==> src/rtl/ofs_plat_prim_uid_tag_remap_if.sv <==
// Bundle of the request, forward, allocator, response and status signals of the UID tag remapper.
// The master modport is the remapper itself; the slave modport is the surrounding environment.
interface ofs_plat_prim_uid_tag_remap_if #(
  parameter int N_ENTRIES = 32,
  parameter int TAG_BITS  = 8,
  parameter int DATA_BITS = 64
);
  localparam int UID_W = $clog2(N_ENTRIES);
  localparam int CNT_W = $clog2(N_ENTRIES + 1);

  logic                 req_valid;
  logic                 req_ready;
  logic [TAG_BITS-1:0]  req_tag;
  logic [DATA_BITS-1:0] req_data;

  logic                 fwd_valid;
  logic                 fwd_ready;
  logic [UID_W-1:0]     fwd_uid;
  logic [DATA_BITS-1:0] fwd_data;

  logic                 uid_alloc;
  logic                 uid_alloc_ready;
  logic [UID_W-1:0]     uid_alloc_uid;
  logic                 uid_free;
  logic [UID_W-1:0]     uid_free_uid;

  logic                 rsp_in_valid;
  logic                 rsp_in_ready;
  logic [UID_W-1:0]     rsp_in_uid;
  logic                 rsp_in_last;
  logic [DATA_BITS-1:0] rsp_in_data;

  logic                 rsp_out_valid;
  logic                 rsp_out_ready;
  logic [TAG_BITS-1:0]  rsp_out_tag;
  logic                 rsp_out_last;
  logic [DATA_BITS-1:0] rsp_out_data;

  logic [CNT_W-1:0]     inflight_cnt;
  logic                 err;

  modport master (
    input  req_valid, req_tag, req_data,
    output req_ready,
    output fwd_valid, fwd_uid, fwd_data,
    input  fwd_ready,
    output uid_alloc,
    input  uid_alloc_ready, uid_alloc_uid,
    output uid_free, uid_free_uid,
    input  rsp_in_valid, rsp_in_uid, rsp_in_last, rsp_in_data,
    output rsp_in_ready,
    output rsp_out_valid, rsp_out_tag, rsp_out_last, rsp_out_data,
    input  rsp_out_ready,
    output inflight_cnt, err
  );

  modport slave (
    output req_valid, req_tag, req_data,
    input  req_ready,
    input  fwd_valid, fwd_uid, fwd_data,
    output fwd_ready,
    input  uid_alloc,
    output uid_alloc_ready, uid_alloc_uid,
    input  uid_free, uid_free_uid,
    output rsp_in_valid, rsp_in_uid, rsp_in_last, rsp_in_data,
    input  rsp_in_ready,
    input  rsp_out_valid, rsp_out_tag, rsp_out_last, rsp_out_data,
    output rsp_out_ready,
    input  inflight_cnt, err
  );
endinterface

==> src/rtl/ofs_plat_prim_uid_tag_remap.sv <==
// Swaps client tags for allocator UIDs on requests and restores them on responses, freeing UIDs on last beats.
// Define OFS_PLAT_PRIM_UID_TAG_REMAP_CHECK_EN to add busy-UID tracking and the sticky err flag.
module ofs_plat_prim_uid_tag_remap #(
  parameter int N_ENTRIES = 32,
  parameter int TAG_BITS  = 8,
  parameter int DATA_BITS = 64
) (
  input  logic clk,
  input  logic reset,
  ofs_plat_prim_uid_tag_remap_if.master bus
);
  localparam int UID_W = $clog2(N_ENTRIES);
  localparam int CNT_W = $clog2(N_ENTRIES + 1);
  localparam logic [CNT_W-1:0] CNT_MAX = CNT_W'(N_ENTRIES);

  logic                 req_ready_w, req_acc;
  logic                 rsp_in_ready_w, rsp_acc, rsp_fwd;

  logic                 fwd_valid_q;
  logic [UID_W-1:0]     fwd_uid_q;
  logic [DATA_BITS-1:0] fwd_data_q;
  logic [TAG_BITS-1:0]  tag_tbl_q [N_ENTRIES];

  logic                 rsp_valid_q, rsp_last_q;
  logic [TAG_BITS-1:0]  rsp_tag_q;
  logic [DATA_BITS-1:0] rsp_data_q;
  logic                 uid_free_q;
  logic [UID_W-1:0]     uid_free_uid_q;

  logic [CNT_W-1:0]     cnt_q, cnt_d;

  // Request path: accept only when a UID is on offer and the forward slot can move.
  assign req_ready_w   = bus.uid_alloc_ready && (!fwd_valid_q || bus.fwd_ready);
  assign req_acc       = bus.req_valid && req_ready_w;
  assign bus.req_ready = req_ready_w;
  assign bus.uid_alloc = req_acc;

  always_ff @(posedge clk) begin
    if (reset) begin
      fwd_valid_q <= 1'b0;
    end else if (req_acc) begin
      fwd_valid_q <= 1'b1;
    end else if (bus.fwd_ready) begin
      fwd_valid_q <= 1'b0;
    end
  end

  always_ff @(posedge clk) begin
    if (req_acc) begin
      fwd_uid_q                    <= bus.uid_alloc_uid;
      fwd_data_q                   <= bus.req_data;
      tag_tbl_q[bus.uid_alloc_uid] <= bus.req_tag;
    end
  end

  assign bus.fwd_valid = fwd_valid_q;
  assign bus.fwd_uid   = fwd_uid_q;
  assign bus.fwd_data  = fwd_data_q;

  // Response path: table read happens in the accept cycle, before any reallocation can rewrite it.
  assign rsp_in_ready_w   = !rsp_valid_q || bus.rsp_out_ready;
  assign rsp_acc          = bus.rsp_in_valid && rsp_in_ready_w;
  assign bus.rsp_in_ready = rsp_in_ready_w;

  always_ff @(posedge clk) begin
    if (reset) begin
      rsp_valid_q <= 1'b0;
      uid_free_q  <= 1'b0;
    end else begin
      if (rsp_fwd) begin
        rsp_valid_q <= 1'b1;
      end else if (bus.rsp_out_ready) begin
        rsp_valid_q <= 1'b0;
      end
      uid_free_q <= rsp_fwd && bus.rsp_in_last;
    end
  end

  always_ff @(posedge clk) begin
    if (rsp_fwd) begin
      rsp_tag_q  <= tag_tbl_q[bus.rsp_in_uid];
      rsp_last_q <= bus.rsp_in_last;
      rsp_data_q <= bus.rsp_in_data;
    end
    if (rsp_acc) begin
      uid_free_uid_q <= bus.rsp_in_uid;
    end
  end

  assign bus.rsp_out_valid = rsp_valid_q;
  assign bus.rsp_out_tag   = rsp_tag_q;
  assign bus.rsp_out_last  = rsp_last_q;
  assign bus.rsp_out_data  = rsp_data_q;
  assign bus.uid_free      = uid_free_q;
  assign bus.uid_free_uid  = uid_free_uid_q;

  always_comb begin
    cnt_d = cnt_q;
    if (req_acc && !uid_free_q && (cnt_q != CNT_MAX)) begin
      cnt_d = cnt_q + 1'b1;
    end else if (!req_acc && uid_free_q && (cnt_q != '0)) begin
      cnt_d = cnt_q - 1'b1;
    end
  end

  always_ff @(posedge clk) begin
    if (reset) begin
      cnt_q <= '0;
    end else begin
      cnt_q <= cnt_d;
    end
  end

  assign bus.inflight_cnt = cnt_q;

`ifdef OFS_PLAT_PRIM_UID_TAG_REMAP_CHECK_EN
  logic [N_ENTRIES-1:0] busy_q, busy_d;
  logic                 err_q;
  logic                 freeing_same, alloc_dup, rsp_stray;

  // A UID whose free is being presented this cycle may legitimately be handed out again.
  assign freeing_same = uid_free_q && (uid_free_uid_q == bus.uid_alloc_uid);
  assign alloc_dup    = req_acc && busy_q[bus.uid_alloc_uid] && !freeing_same;
  assign rsp_stray    = rsp_acc && !busy_q[bus.rsp_in_uid];
  assign rsp_fwd      = rsp_acc && !rsp_stray;

  always_comb begin
    busy_d = busy_q;
    if (uid_free_q) begin
      busy_d[uid_free_uid_q] = 1'b0;
    end
    if (req_acc) begin
      busy_d[bus.uid_alloc_uid] = 1'b1;
    end
  end

  always_ff @(posedge clk) begin
    if (reset) begin
      busy_q <= '0;
      err_q  <= 1'b0;
    end else begin
      busy_q <= busy_d;
      if (alloc_dup || rsp_stray) begin
        err_q <= 1'b1;
      end
    end
  end

  assign bus.err = err_q;
`else
  assign rsp_fwd = rsp_acc;
  assign bus.err = 1'b0;
`endif

endmodule

==> src/flat_wrapper.sv <==
// flat-port wrapper written by rule: the top's interface ports become plain ports
module ofs_plat_prim_uid_tag_remap_flat 
#(
  parameter int N_ENTRIES = 32,
  parameter int TAG_BITS  = 8,
  parameter int DATA_BITS = 64
)
  (clk, reset, bus_req_valid, bus_req_tag, bus_req_data, bus_req_ready, bus_fwd_valid, bus_fwd_uid, bus_fwd_data, bus_fwd_ready, bus_uid_alloc, bus_uid_alloc_ready, bus_uid_alloc_uid, bus_uid_free, bus_uid_free_uid, bus_rsp_in_valid, bus_rsp_in_uid, bus_rsp_in_last, bus_rsp_in_data, bus_rsp_in_ready, bus_rsp_out_valid, bus_rsp_out_tag, bus_rsp_out_last, bus_rsp_out_data, bus_rsp_out_ready, bus_inflight_cnt, bus_err);
  ofs_plat_prim_uid_tag_remap_if #(.N_ENTRIES(N_ENTRIES), .TAG_BITS(TAG_BITS), .DATA_BITS(DATA_BITS)) bus_i ();
  input  logic clk;
  input  logic reset;
  input wire logic [$bits(bus_i.req_valid)-1:0] bus_req_valid;
  input wire logic [$bits(bus_i.req_tag)-1:0] bus_req_tag;
  input wire logic [$bits(bus_i.req_data)-1:0] bus_req_data;
  output wire logic [$bits(bus_i.req_ready)-1:0] bus_req_ready;
  output wire logic [$bits(bus_i.fwd_valid)-1:0] bus_fwd_valid;
  output wire logic [$bits(bus_i.fwd_uid)-1:0] bus_fwd_uid;
  output wire logic [$bits(bus_i.fwd_data)-1:0] bus_fwd_data;
  input wire logic [$bits(bus_i.fwd_ready)-1:0] bus_fwd_ready;
  output wire logic [$bits(bus_i.uid_alloc)-1:0] bus_uid_alloc;
  input wire logic [$bits(bus_i.uid_alloc_ready)-1:0] bus_uid_alloc_ready;
  input wire logic [$bits(bus_i.uid_alloc_uid)-1:0] bus_uid_alloc_uid;
  output wire logic [$bits(bus_i.uid_free)-1:0] bus_uid_free;
  output wire logic [$bits(bus_i.uid_free_uid)-1:0] bus_uid_free_uid;
  input wire logic [$bits(bus_i.rsp_in_valid)-1:0] bus_rsp_in_valid;
  input wire logic [$bits(bus_i.rsp_in_uid)-1:0] bus_rsp_in_uid;
  input wire logic [$bits(bus_i.rsp_in_last)-1:0] bus_rsp_in_last;
  input wire logic [$bits(bus_i.rsp_in_data)-1:0] bus_rsp_in_data;
  output wire logic [$bits(bus_i.rsp_in_ready)-1:0] bus_rsp_in_ready;
  output wire logic [$bits(bus_i.rsp_out_valid)-1:0] bus_rsp_out_valid;
  output wire logic [$bits(bus_i.rsp_out_tag)-1:0] bus_rsp_out_tag;
  output wire logic [$bits(bus_i.rsp_out_last)-1:0] bus_rsp_out_last;
  output wire logic [$bits(bus_i.rsp_out_data)-1:0] bus_rsp_out_data;
  input wire logic [$bits(bus_i.rsp_out_ready)-1:0] bus_rsp_out_ready;
  output wire logic [$bits(bus_i.inflight_cnt)-1:0] bus_inflight_cnt;
  output wire logic [$bits(bus_i.err)-1:0] bus_err;
  assign bus_i.req_valid = bus_req_valid;
  assign bus_i.req_tag = bus_req_tag;
  assign bus_i.req_data = bus_req_data;
  assign bus_req_ready = bus_i.req_ready;
  assign bus_fwd_valid = bus_i.fwd_valid;
  assign bus_fwd_uid = bus_i.fwd_uid;
  assign bus_fwd_data = bus_i.fwd_data;
  assign bus_i.fwd_ready = bus_fwd_ready;
  assign bus_uid_alloc = bus_i.uid_alloc;
  assign bus_i.uid_alloc_ready = bus_uid_alloc_ready;
  assign bus_i.uid_alloc_uid = bus_uid_alloc_uid;
  assign bus_uid_free = bus_i.uid_free;
  assign bus_uid_free_uid = bus_i.uid_free_uid;
  assign bus_i.rsp_in_valid = bus_rsp_in_valid;
  assign bus_i.rsp_in_uid = bus_rsp_in_uid;
  assign bus_i.rsp_in_last = bus_rsp_in_last;
  assign bus_i.rsp_in_data = bus_rsp_in_data;
  assign bus_rsp_in_ready = bus_i.rsp_in_ready;
  assign bus_rsp_out_valid = bus_i.rsp_out_valid;
  assign bus_rsp_out_tag = bus_i.rsp_out_tag;
  assign bus_rsp_out_last = bus_i.rsp_out_last;
  assign bus_rsp_out_data = bus_i.rsp_out_data;
  assign bus_i.rsp_out_ready = bus_rsp_out_ready;
  assign bus_inflight_cnt = bus_i.inflight_cnt;
  assign bus_err = bus_i.err;
  ofs_plat_prim_uid_tag_remap #(.N_ENTRIES(N_ENTRIES), .TAG_BITS(TAG_BITS), .DATA_BITS(DATA_BITS)) u_core (.clk(clk), .reset(reset), .bus(bus_i));
endmodule
==> config.mk <==
export PLATFORM = ihp-sg13g2
export DESIGN_NAME = ofs_plat_prim_uid_tag_remap_flat
export DESIGN_NICKNAME = d
export VERILOG_FILES = /design/src/rtl/ofs_plat_prim_uid_tag_remap_if.sv /design/src/rtl/ofs_plat_prim_uid_tag_remap.sv /design/src/flat_wrapper.sv
export SDC_FILE = /design/constraint.sdc
export NUM_CORES = 1
export LEC_CHECK = 0
export ABC_AREA = 1
export BUFFER_PORTS_ARGS = -buffer_cell sg13g2_buf_2
export CAP_MARGIN = 25
export CORE_MARGIN = 25
export CORE_UTILIZATION = 56
export DETAILED_ROUTE_END_ITERATION = 10
export GPL_ROUTABILITY_DRIVEN = 0
export HOLD_SLACK_MARGIN = 0.15
export PLACE_DENSITY = 0.81
export SYNTH_ARGS = -nofsm -noshare
export SYNTH_HDL_FRONTEND = slang
export SYNTH_SLANG_ARGS = --single-unit
export TNS_END_PERCENT = 5
==> constraint.sdc <==
create_clock -name clk -period 1.5 [get_ports clk]
set_input_delay 0.3 -clock clk [delete_from_list [all_inputs] [get_ports clk]]
set_output_delay 0.3 -clock clk [all_outputs]
set_load 0.02 [all_outputs]
==> metrics.md, run 1 <==
| Metric | Value |
|---|---|
| Status | `finished with violations` |
| Violated checks | `setup timing` |
| Period utilization | `108%` |
| Initial DRC count | `1897` |
| Hold path start | `bus_rsp_in_data[2]` |
| Final HPWL DP | `61.8 mm` |
| Ranking of synthesized cells by area | `dfrbpq_1 (60%), o21ai_1 (9.8%), nand2_1 (7.5%), mux2_1 (7.0%), a21oi_1 (3.3%)` |
| Critical Path Sink Type | `register` |
| Clock period minus worst slack | `1.62 ns` |
| Slew HR | `87.3%` |
| Die area | `86700 sq um` |
| Vias/cell | `6.44` |
| DR pass1 iterations | `5` |
| Placed insts | `2690` |
| Synth top cells by count | `dfrbpq_1 (412), o21ai_1 (361), nand2_1 (347)` |
| Max cap viols | `0` |
| Chip Height | `294 microns` |
| Synth top area share | `60.3%` |
| Final Skew | `0.0170 ns` |
| Most instantiated library cell after synthesis | `dfrbpq_1` |
| PD cells | `655 nW/um^2` |
| Clock Sinks | `412` |
| Worst-path fanout max | `4` |
| Crit path from | `u_core.bus.uid_free` |
| DRC | `0` |
| Nets@finish | `3052` |
| I/O Pins | `314` |
| Vias in the first global route | `17455` |
| Critical register-to-register path startpoint | `u_core.bus.uid_free` |
| Setup Viol. Count Final | `4` |
| Total gr overflow | `0` |
| FMAX | `619 MHz` |
| Final cell count without fillers | `2901` |
| Total CTS buffers | `61` |
| Clock buffer depth | `3` |
| Starting Density | `56.7%` |
| Layout area overhead | `37.8%` |
| Post-Route WL | `104 mm` |
| Arr. time, crit path | `1.84 ns` |
| First-pass GRT wire length | `140 mm` |
| Antenna Nets Post-Route | `0` |
| Max-slew violations | `0` |
| Leak pwr | `1240 nW` |
| Clk root buf | `buf_8` |
| Largest net degree at the start of global routing | `9` |
| CTS tree | `done` |
| Initial antenna violation count | `0` |
| N_taps | `0` |
| Area leader, netlist | `dfrbpq_1` |
| Worst IR drop on VDD | `0.0275 V` |
| Final hold violation count | `0` |
| Worst Hold Class | `in2reg` |
| Startpoint types | `register` |
| Mapped Cells | `1823` |
| CORE AREA | `59000 sq um` |
| N_diodes | `0` |
| Vias | `18676` |
| Std-Cell Rows | `64` |
| Most used DFF post-synth | `dfrbpq_1` |
| R2r worst-path depth | `11` |
| Synth Warn # | `1` |
| Unrepaired setup endpoints after global routing | `true` |
| Port-buffer cells | `312` |
| Synthesized flop and latch total | `412` |
| H-tree depth | `3` |
| Dpl cell area | `41100 sq um` |
| Required @ worst endpoint | `1.72 ns` |
| Distinct cells, synth | `32` |
| Post-layout util | `78.2%` |
| Max-fanout violation count | `0` |
| GRT Total Usage | `14.2%` |
| Final worst slack | `-0.116 ns` |
| Layout cell share with drive strength beyond 1 | `20.1%` |
| Clock Latency Late Sink | `0.35 ns` |
| Sequential share of the synthesized area | `60.3%` |
| Clock-pin slew on the worst setup and hold paths | `0.03 ns` |
| DR WL/cell | `35.8 microns` |
| Total power | `0.0302 W` |
| Die extent in x | `294 microns` |
| Kind of critical path | `reg2reg` |
| Mapped cell area | `33500 sq um` |
| Least-Margin Pin Slew | `0.320 ns` |
| Fin area | `46100 sq um` |
| Worst hold stages | `2` |
| Synth Area per Inst | `18.4 sq um` |
[kinds of logic after synthesis]
| logic type | synth area share, % |
|---|---|
| buffers and inverters | 4.84 |
| and+or+nand+nor | 13.1 |
| DFF | 60.3 |
| AOI/OAI and AO/OA | 14.6 |
| other | 0.0434 |
| muxes | 7.00 |
| xor gates and xnor gates | 0.0868 |
[repair_timing]
| item | CTS | global route |
|---|---|---|
| endpoints found under the hold margin | 123 | 9 |
| resized for setup | 0 | 13 |
| setup buffers | 0 | 15 |
| setup endpoints to repair | 0 | 146 |
| hold buffers | 121 | 9 |
[power breakdown]
part | internal [W] | switching (W)
Combinational | 0.00149 | 0.00210
Sequential | 0.0167 | 0.000643
Clock | 0.00584 | 0.00349
[layout by cell type (no fill, tap or decap), types with 3 or more instances in the layout]
| cell | Yosys | final |
|---|---|---|
| buf_2 | 29 | 374 |
| nor2_2 | 2 | 3 |
| buf_8 | 0 | 38 |
| mux2_1 | 129 | 129 |
| buf_16 | 0 | 57 |
| nand3_1 | 76 | 76 |
| nand2_1 | 347 | 346 |
| a21o_1 | 24 | 24 |
| dlygate4sd3_1 | 0 | 130 |
| buf_4 | 18 | 48 |
| inv_4 | 2 | 3 |
| nor2b_2 | 4 | 4 |
| nand2b_1 | 16 | 16 |
| a21oi_1 | 123 | 123 |
| nand2_2 | 40 | 41 |
| tiehi | 1 | 412 |
| a22oi_1 | 6 | 6 |
| inv_1 | 76 | 75 |
| dfrbpq_1 | 412 | 410 |
| buf_1 | 90 | 156 |
| nor2b_1 | 8 | 8 |
| a221oi_1 | 7 | 7 |
| o21ai_1 | 361 | 361 |
| nor2_1 | 29 | 28 |
| nor3_1 | 6 | 5 |
| nor3_2 | 4 | 5 |
| nor4_2 | 4 | 4 |
[stage by stage]
step	setup TNS, ns	hold WS (ns)	setup WS, ns
2_1_floorplan	0	0.266	0.166
3_3_place_gp	-0.125	0.275	-0.0520
3_5_place_dp	-1.79	0.278	-0.115
4_1_cts	0	0.150	0.0355
5_1_grt	-0.563	0.149	-0.151
6_report	-0.263	0.180	-0.116
[layer usage]
metal	track usage (%)	vias to the layer above	wire length, microns
Metal5	0	-	230
Metal4	1.37	27	11300
Metal3	20.5	1338	42000
Metal2	36.6	9060	50300
Metal1	-	8251	-
[final cells by class]
cell class,count,area (sq um)
inverters,79,445
multi-input cells,1193,11700
fillers,2008,12900
flip-flops and latches,412,20200
clock inverters,1,10.9
clock buffers,65,2750
tie cells,413,3000
repair buffers,738,8070
[final timing paths]
kind	to	slack (ns)
worst max-delay path	u_core.bus.inflight_cnt[5]	-0.12
worst max register to register	u_core.bus.inflight_cnt[5]	-0.12
worst min-delay path	u_core.bus.rsp_out_data[2]	0.18
worst min register to register	u_core.tag_tbl_q[17][2]	0.29
[flip-flops by register name, indices dropped and copies added (netlist names), 5 cells and up]
name,flops
u_core.bus.rsp_out_tag,8
u_core.bus.uid_free_uid,5
u_core.bus.fwd_uid,5
u_core.tag_tbl_q,256
u_core.bus.rsp_out_data,64
u_core.bus.inflight_cnt,6
u_core.bus.fwd_data,64
[worst max-delay path, stage by stage, from the launching register on]
cell and delay [ns]:
dfrbpq_2 0.20, inv_1 0.07, nand4_1 0.23, nor2_2 0.21, inv_4 0.07, nand2_2 0.04
nor2b_2 0.12, nand3_1 0.14, nand3_1 0.11, nand3_1 0.12, nor2b_2 0.13, nor2b_2 0.05
Power figures use the tool's default switching activity.
==> inputs of run 2 (changes only) <==
- clock period: 1.5 -> 1.6 ns (I/O delays scaled with it)
==> metrics.md, run 2 (synthesis results as in run 1) <==
| Metric | Value |
|---|---|
| Status | `finished with violations` |
| Violated checks | `setup timing` |
| Chip Height | `294 microns` |
| Required @ worst endpoint | `1.82 ns` |
| Initial DRC count | `1203` |
| Initial antenna violation count | `0` |
| R2r worst-path depth | `11` |
| Port-buffer cells | `312` |
| Startpoint types | `register` |
| Commonest non-fill, non-tap cells in the layout | `dfrbpq_1 (412), tiehi (412), buf_2 (369), o21ai_1 (361), nand2_1 (347)` |
| Post-Route WL | `87.2 mm` |
| GRT Total Usage | `12.2%` |
| Final Skew | `0.0124 ns` |
| Setup Viol. Count Final | `2` |
| Std-Cell Rows | `64` |
| Critical Path Sink Type | `register` |
| Switching Fraction | `19.4%` |
| Total gr overflow | `0` |
| Leak pwr | `1290 nW` |
| N_taps | `0` |
| DR pass1 iterations | `5` |
| CORE AREA | `59000 sq um` |
| Clk root buf | `buf_8` |
| Least-Margin Pin Slew | `0.362 ns` |
| Clock network power share | `30.9%` |
| Max reg flops | `256` |
| Final hold violation count | `0` |
| Max-fanout violation count | `0` |
| Final HPWL DP | `61.2 mm` |
| Clock period minus worst slack | `1.65 ns` |
| Clock Sinks | `412` |
| Max cap viols | `0` |
| Total CTS buffers | `61` |
| H-tree depth | `3` |
| Vias in the first global route | `16017` |
| CTS tree | `done` |
| Clock buffer depth | `3` |
| Clock Latency Late Sink | `0.34 ns` |
| Worst Hold Class | `in2reg` |
| DRC | `0` |
| Final worst slack | `-0.0492 ns` |
| Reg power frac | `58.3%` |
| Internal power | `0.0223 W` |
| Vias/cell | `5.98` |
| Die area | `86700 sq um` |
| Arr. time, crit path | `1.87 ns` |
| Largest net degree at the start of global routing | `9` |
| NetSw | `0.00538 W` |
| Die extent in x | `294 microns` |
| Total power | `0.0277 W` |
| Nets@finish | `2933` |
| DR WL/cell | `31.3 microns` |
| Starting Density | `56.7%` |
| PD cells | `629 nW/um^2` |
| DP Worst Slack | `-0.0185 ns` |
| Max-slew violations | `0` |
| N_diodes | `0` |
| Worst IR drop on VDD | `0.0130 V` |
| Comb pwr share | `10.8%` |
| FMAX | `606 MHz` |
| Antenna Nets Post-Route | `0` |
| Worst hold stages | `2` |
| Worst-path fanout max | `4` |
| Largest reg by FF count | `u_core.tag_tbl_q` |
| Slew HR | `85.6%` |
| Layout cell share with drive strength beyond 1 | `19.5%` |
| Clock-pin slew on the worst setup and hold paths | `0.03 ns` |
| Unrepaired setup endpoints after global routing | `true` |
| Layout area overhead | `31.8%` |
| First-pass GRT wire length | `122 mm` |
| Vias | `16642` |
| Kind of critical path | `reg2reg` |
| Period utilization | `103%` |
| I/O Pins | `314` |
## run 2: final timing paths
| check | startpoint | end | slack [ns] |
|---|---|---|---|
| max reg2reg | u_core.bus.fwd_valid | u_core.bus.inflight_cnt[5] | -0.05 |
| min | bus_rsp_in_data[58] | u_core.bus.rsp_out_data[58] | 0.18 |
| max | u_core.bus.fwd_valid | u_core.bus.inflight_cnt[5] | -0.05 |
| min reg2reg | u_core.tag_tbl_q[13][4] | u_core.tag_tbl_q[13][4] | 0.29 |
## run 2: layout make-up
cell class | instances | area [sq um]
Timing Repair Buffer | 619 | 6050
Multi-Input combinational cell | 1193 | 11600
Inverter | 79 | 443
Clock inverter | 1 | 10.9
Sequential cell | 412 | 20200
Tie cell | 413 | 3000
Fill cell | 2321 | 14900
Clock buffer | 65 | 2750
## run 2: power groups by stage
stage / Clock [W] / Combinational (W) / Sequential (W)
floorplan: 0 / 0.00136 / 0.0164
global placement: 0 / 0.00269 / 0.0162
detailed placement: 0 / 0.00279 / 0.0162
CTS: 0.00847 / 0.00287 / 0.0161
global route: 0.00890 / 0.00324 / 0.0162
finish: 0.00856 / 0.00300 / 0.0162
## run 2: repair_timing
item | in CTS | in global routing
resized for setup | 0 | 2
endpoints found under the hold margin | 31 | 15
hold buffers | 28 | 15
setup endpoints to repair | 0 | 7
setup buffers | 0 | 3
## run 2: per-stage QoR
| step | std cells | instance area, sq um | util [%] | hold slack, ns | TNS [ns] |
|---|---|---|---|---|---|
| 2_1_floorplan | 2234 | 36400 | - | 0.266 | 0 |
| 3_3_place_gp | 2670 | 40600 | 68.8 | 0.276 | -0.0176 |
| 3_5_place_dp | 2670 | 40600 | 68.8 | 0.281 | -0.0222 |
| 4_1_cts | 2764 | 43800 | 74.3 | 0.150 | 0 |
| 5_1_grt | 2782 | 44100 | 74.7 | 0.139 | -1.36 |
| 6_report | 2782 | 44100 | 74.7 | 0.181 | -0.0572 |
## run 2: metal layers
layer	share of wire, %	routed length [microns]	GRT usage (%)
Metal2	51	44800	31.2
Metal3	42	36900	18.6
Metal4	6.0	5230	0.384
Metal5	0.18	153	0.0359
## run 2: critical path: stages (launching register included)
cell and delay, ns:
dfrbpq_1 0.19, nand2_2 0.08, nand3_1 0.23, nor2_1 0.17, nand3_1 0.18, a21oi_2 0.14, nand2_2 0.09, nand3_1 0.07
nand3_1 0.14, nand3_1 0.09, nor2b_2 0.13, nor2b_2 0.03
==> inputs of run 3 (changes only) <==
- BUFFER_PORTS_ARGS: -buffer_cell sg13g2_buf_2 -> unset
- CORE_UTILIZATION: 56 -> 62
- DONT_BUFFER_PORTS: unset -> 1
- PLACE_DENSITY: 0.81 -> 0.82
- clock period: 1.6 -> 1.79 ns (I/O delays scaled with it)
==> metrics.md, run 3 (synthesis results as in run 1) <==
| Metric | Value |
|---|---|
| Starting Density | `62.6%` |
| Commonest non-fill, non-tap cells in the layout | `dfrbpq_1 (412), tiehi (412), o21ai_1 (361), nand2_1 (347), buf_1 (140)` |
| Final worst slack | `0.0221 ns` |
| Port-buffer cells | `0` |
| I/O Pins | `314` |
| Worst hold stages | `1` |
| Largest reg by FF count | `u_core.tag_tbl_q` |
| Clock Sinks | `412` |
| Metal2 WL | `44.0 mm` |
| Std-Cell Rows | `61` |
| Clock-pin slew on the worst setup and hold paths | `0.03 ns` |
| Period utilization | `98.8%` |
| Initial DRC count | `1223` |
| Final hold violation count | `0` |
| Layout cell share with drive strength beyond 1 | `6.74%` |
| DRC | `0` |
| Kind of critical path | `reg2reg` |
| Arr. time, crit path | `1.99 ns` |
| Clock buffer depth | `3` |
| Routed length on Metal4 | `4.93 mm` |
| Internal power | `0.0197 W` |
| Max-fanout violation count | `0` |
| Critical Path Sink Type | `register` |
| CP top delay family | `buffers and inverters` |
| Slowest CP cell | `buf_1` |
| NetSw | `0.00474 W` |
| N_taps | `0` |
| Clock Latency Late Sink | `0.35 ns` |
| Die extent in x | `282 microns` |
| First-pass GRT wire length | `122 mm` |
| Crit-path cells | `nand2_2 > nand3_1 > buf_2 > buf_1 > buf_1 > buf_1 > mux2_1` |
| Required @ worst endpoint | `2.01 ns` |
| Final Skew | `0.0160 ns` |
| Switching Fraction | `19.4%` |
| Critical register-to-register path startpoint | `u_core.bus.fwd_valid` |
| FMAX | `566 MHz` |
| Worst hold path endpoint | `u_core.bus.rsp_out_data[59]` |
| Antenna Nets Post-Route | `0` |
| Startpoint types | `register` |
| Clock period minus worst slack | `1.77 ns` |
| DR WL/cell | `34.9 microns` |
| Chip Height | `282 microns` |
| Comb pwr share | `7.6%` |
| WL Metal3 | `37.4 mm` |
| Post-layout util | `77.9%` |
| N_diodes | `0` |
| Worst-path fanout max | `8` |
| Max cap viols | `0` |
| H-tree depth | `3` |
| Vias | `15795` |
| Slew HR | `83.3%` |
| GRT Total Usage | `13.2%` |
| DP Worst Slack | `0.0781 ns` |
| Max-slew violations | `0` |
| PD cells | `586 nW/um^2` |
| Vias/cell | `6.38` |
| Least-Margin Pin Slew | `0.420 ns` |
| Die area | `79700 sq um` |
| Max reg flops | `256` |
| Total gr overflow | `0` |
| Total power | `0.0244 W` |
| Clk root buf | `buf_8` |
| Setup Viol. Count Final | `0` |
| Reg2Reg Setup Slack | `0.02 ns` |
| Leak pwr | `1070 nW` |
| WP buf/inv | `4` |
| End of the worst register-to-register path | `u_core.bus.fwd_data[19]` |
| Hold path start | `bus_rsp_in_data[59]` |
| Crit path top cell by count | `buf_1` |
| CORE AREA | `53500 sq um` |
| Post-Route WL | `86.4 mm` |
| Initial antenna violation count | `1` |
| Status | `completed` |
| Clock network power share | `31.6%` |
| Total CTS buffers | `61` |
| Nets@finish | `2628` |
| DR pass1 iterations | `5` |
| Worst Hold Class | `in2reg` |
| R2r worst-path depth | `7` |
| Vias in the first global route | `15307` |
| Final HPWL DP | `53.7 mm` |
| Worst IR drop on VDD | `0.0201 V` |
| Largest net degree at the start of global routing | `155` |
| CTS tree | `done` |
| Reg power frac | `60.8%` |
| Layout area overhead | `24.5%` |
| Layout filler cell count | `1975` |
| CP peak stage delay | `0.28 ns` |
[run 3: power by group through the flow]
stage | Sequential, W | Combinational (W) | Clock (W)
after global placement | 0.0149 | 0.00142 | 0
after CTS | 0.0148 | 0.00169 | 0.00753
after global routing | 0.0149 | 0.00203 | 0.00798
after floorplan | 0.0146 | 0.00122 | 0
final | 0.0149 | 0.00185 | 0.00772
after detailed placement | 0.0149 | 0.00149 | 0
[run 3: metrics by stage]
step / setup TNS [ns] / std cells / cell area [sq um] / hold slack, ns
floorplan: 0 / 2234 / 36400 / 0.266
global placement: 0 / 2279 / 36700 / 0.276
detailed placement: 0 / 2279 / 36700 / 0.280
CTS: 0 / 2469 / 41500 / 0.152
global route: -0.382 / 2477 / 41700 / 0.150
finish: 0 / 2477 / 41700 / 0.192
[run 3: worst max-delay path by stage]
stage / slack (ns) / start / endpoint / cells after the start
6_report: 0.02 / u_core.bus.fwd_valid / u_core.bus.fwd_data[19] / 7
5_1_grt: -0.07 / u_core.bus.inflight_cnt[3] / u_core.bus.inflight_cnt[5] / 12
4_1_cts: 0.16 / u_core.bus.fwd_valid / u_core.bus.fwd_data[29] / 7
3_5_place_dp: 0.08 / bus_rsp_in_uid[0] / u_core.bus.rsp_out_tag[0] / 11
3_3_place_gp: 0.11 / bus_rsp_in_uid[0] / u_core.bus.rsp_out_tag[3] / 11
2_1_floorplan: 0.40 / bus_fwd_ready / u_core.bus.inflight_cnt[5] / 14
[run 3: what timing repair did]
action | CTS | global route
gates resized for setup | 0 | 1
hold buffers | 124 | 7
setup buffers | 0 | 1
hold endpoints to repair | 129 | 7
setup endpoints to repair | 0 | 9
[run 3: area by class of cell]
cell class	instances	area, sq um	area share, %
clock inverters	1	10.9	0.0261
repair buffers	314	3630	8.72
clock buffers	65	2750	6.61
flip-flops and latches	412	20200	48.4
tie cells	413	3000	7.20
inverters	79	443	1.06
multi-input cells	1193	11600	27.9
[run 3: layer usage]
layer   GRT usage (%)  part of all wire [%]
Metal5              0                 0.075
Metal4          0.661                   5.7
Metal3           20.6                    43
Metal2           32.7                    51
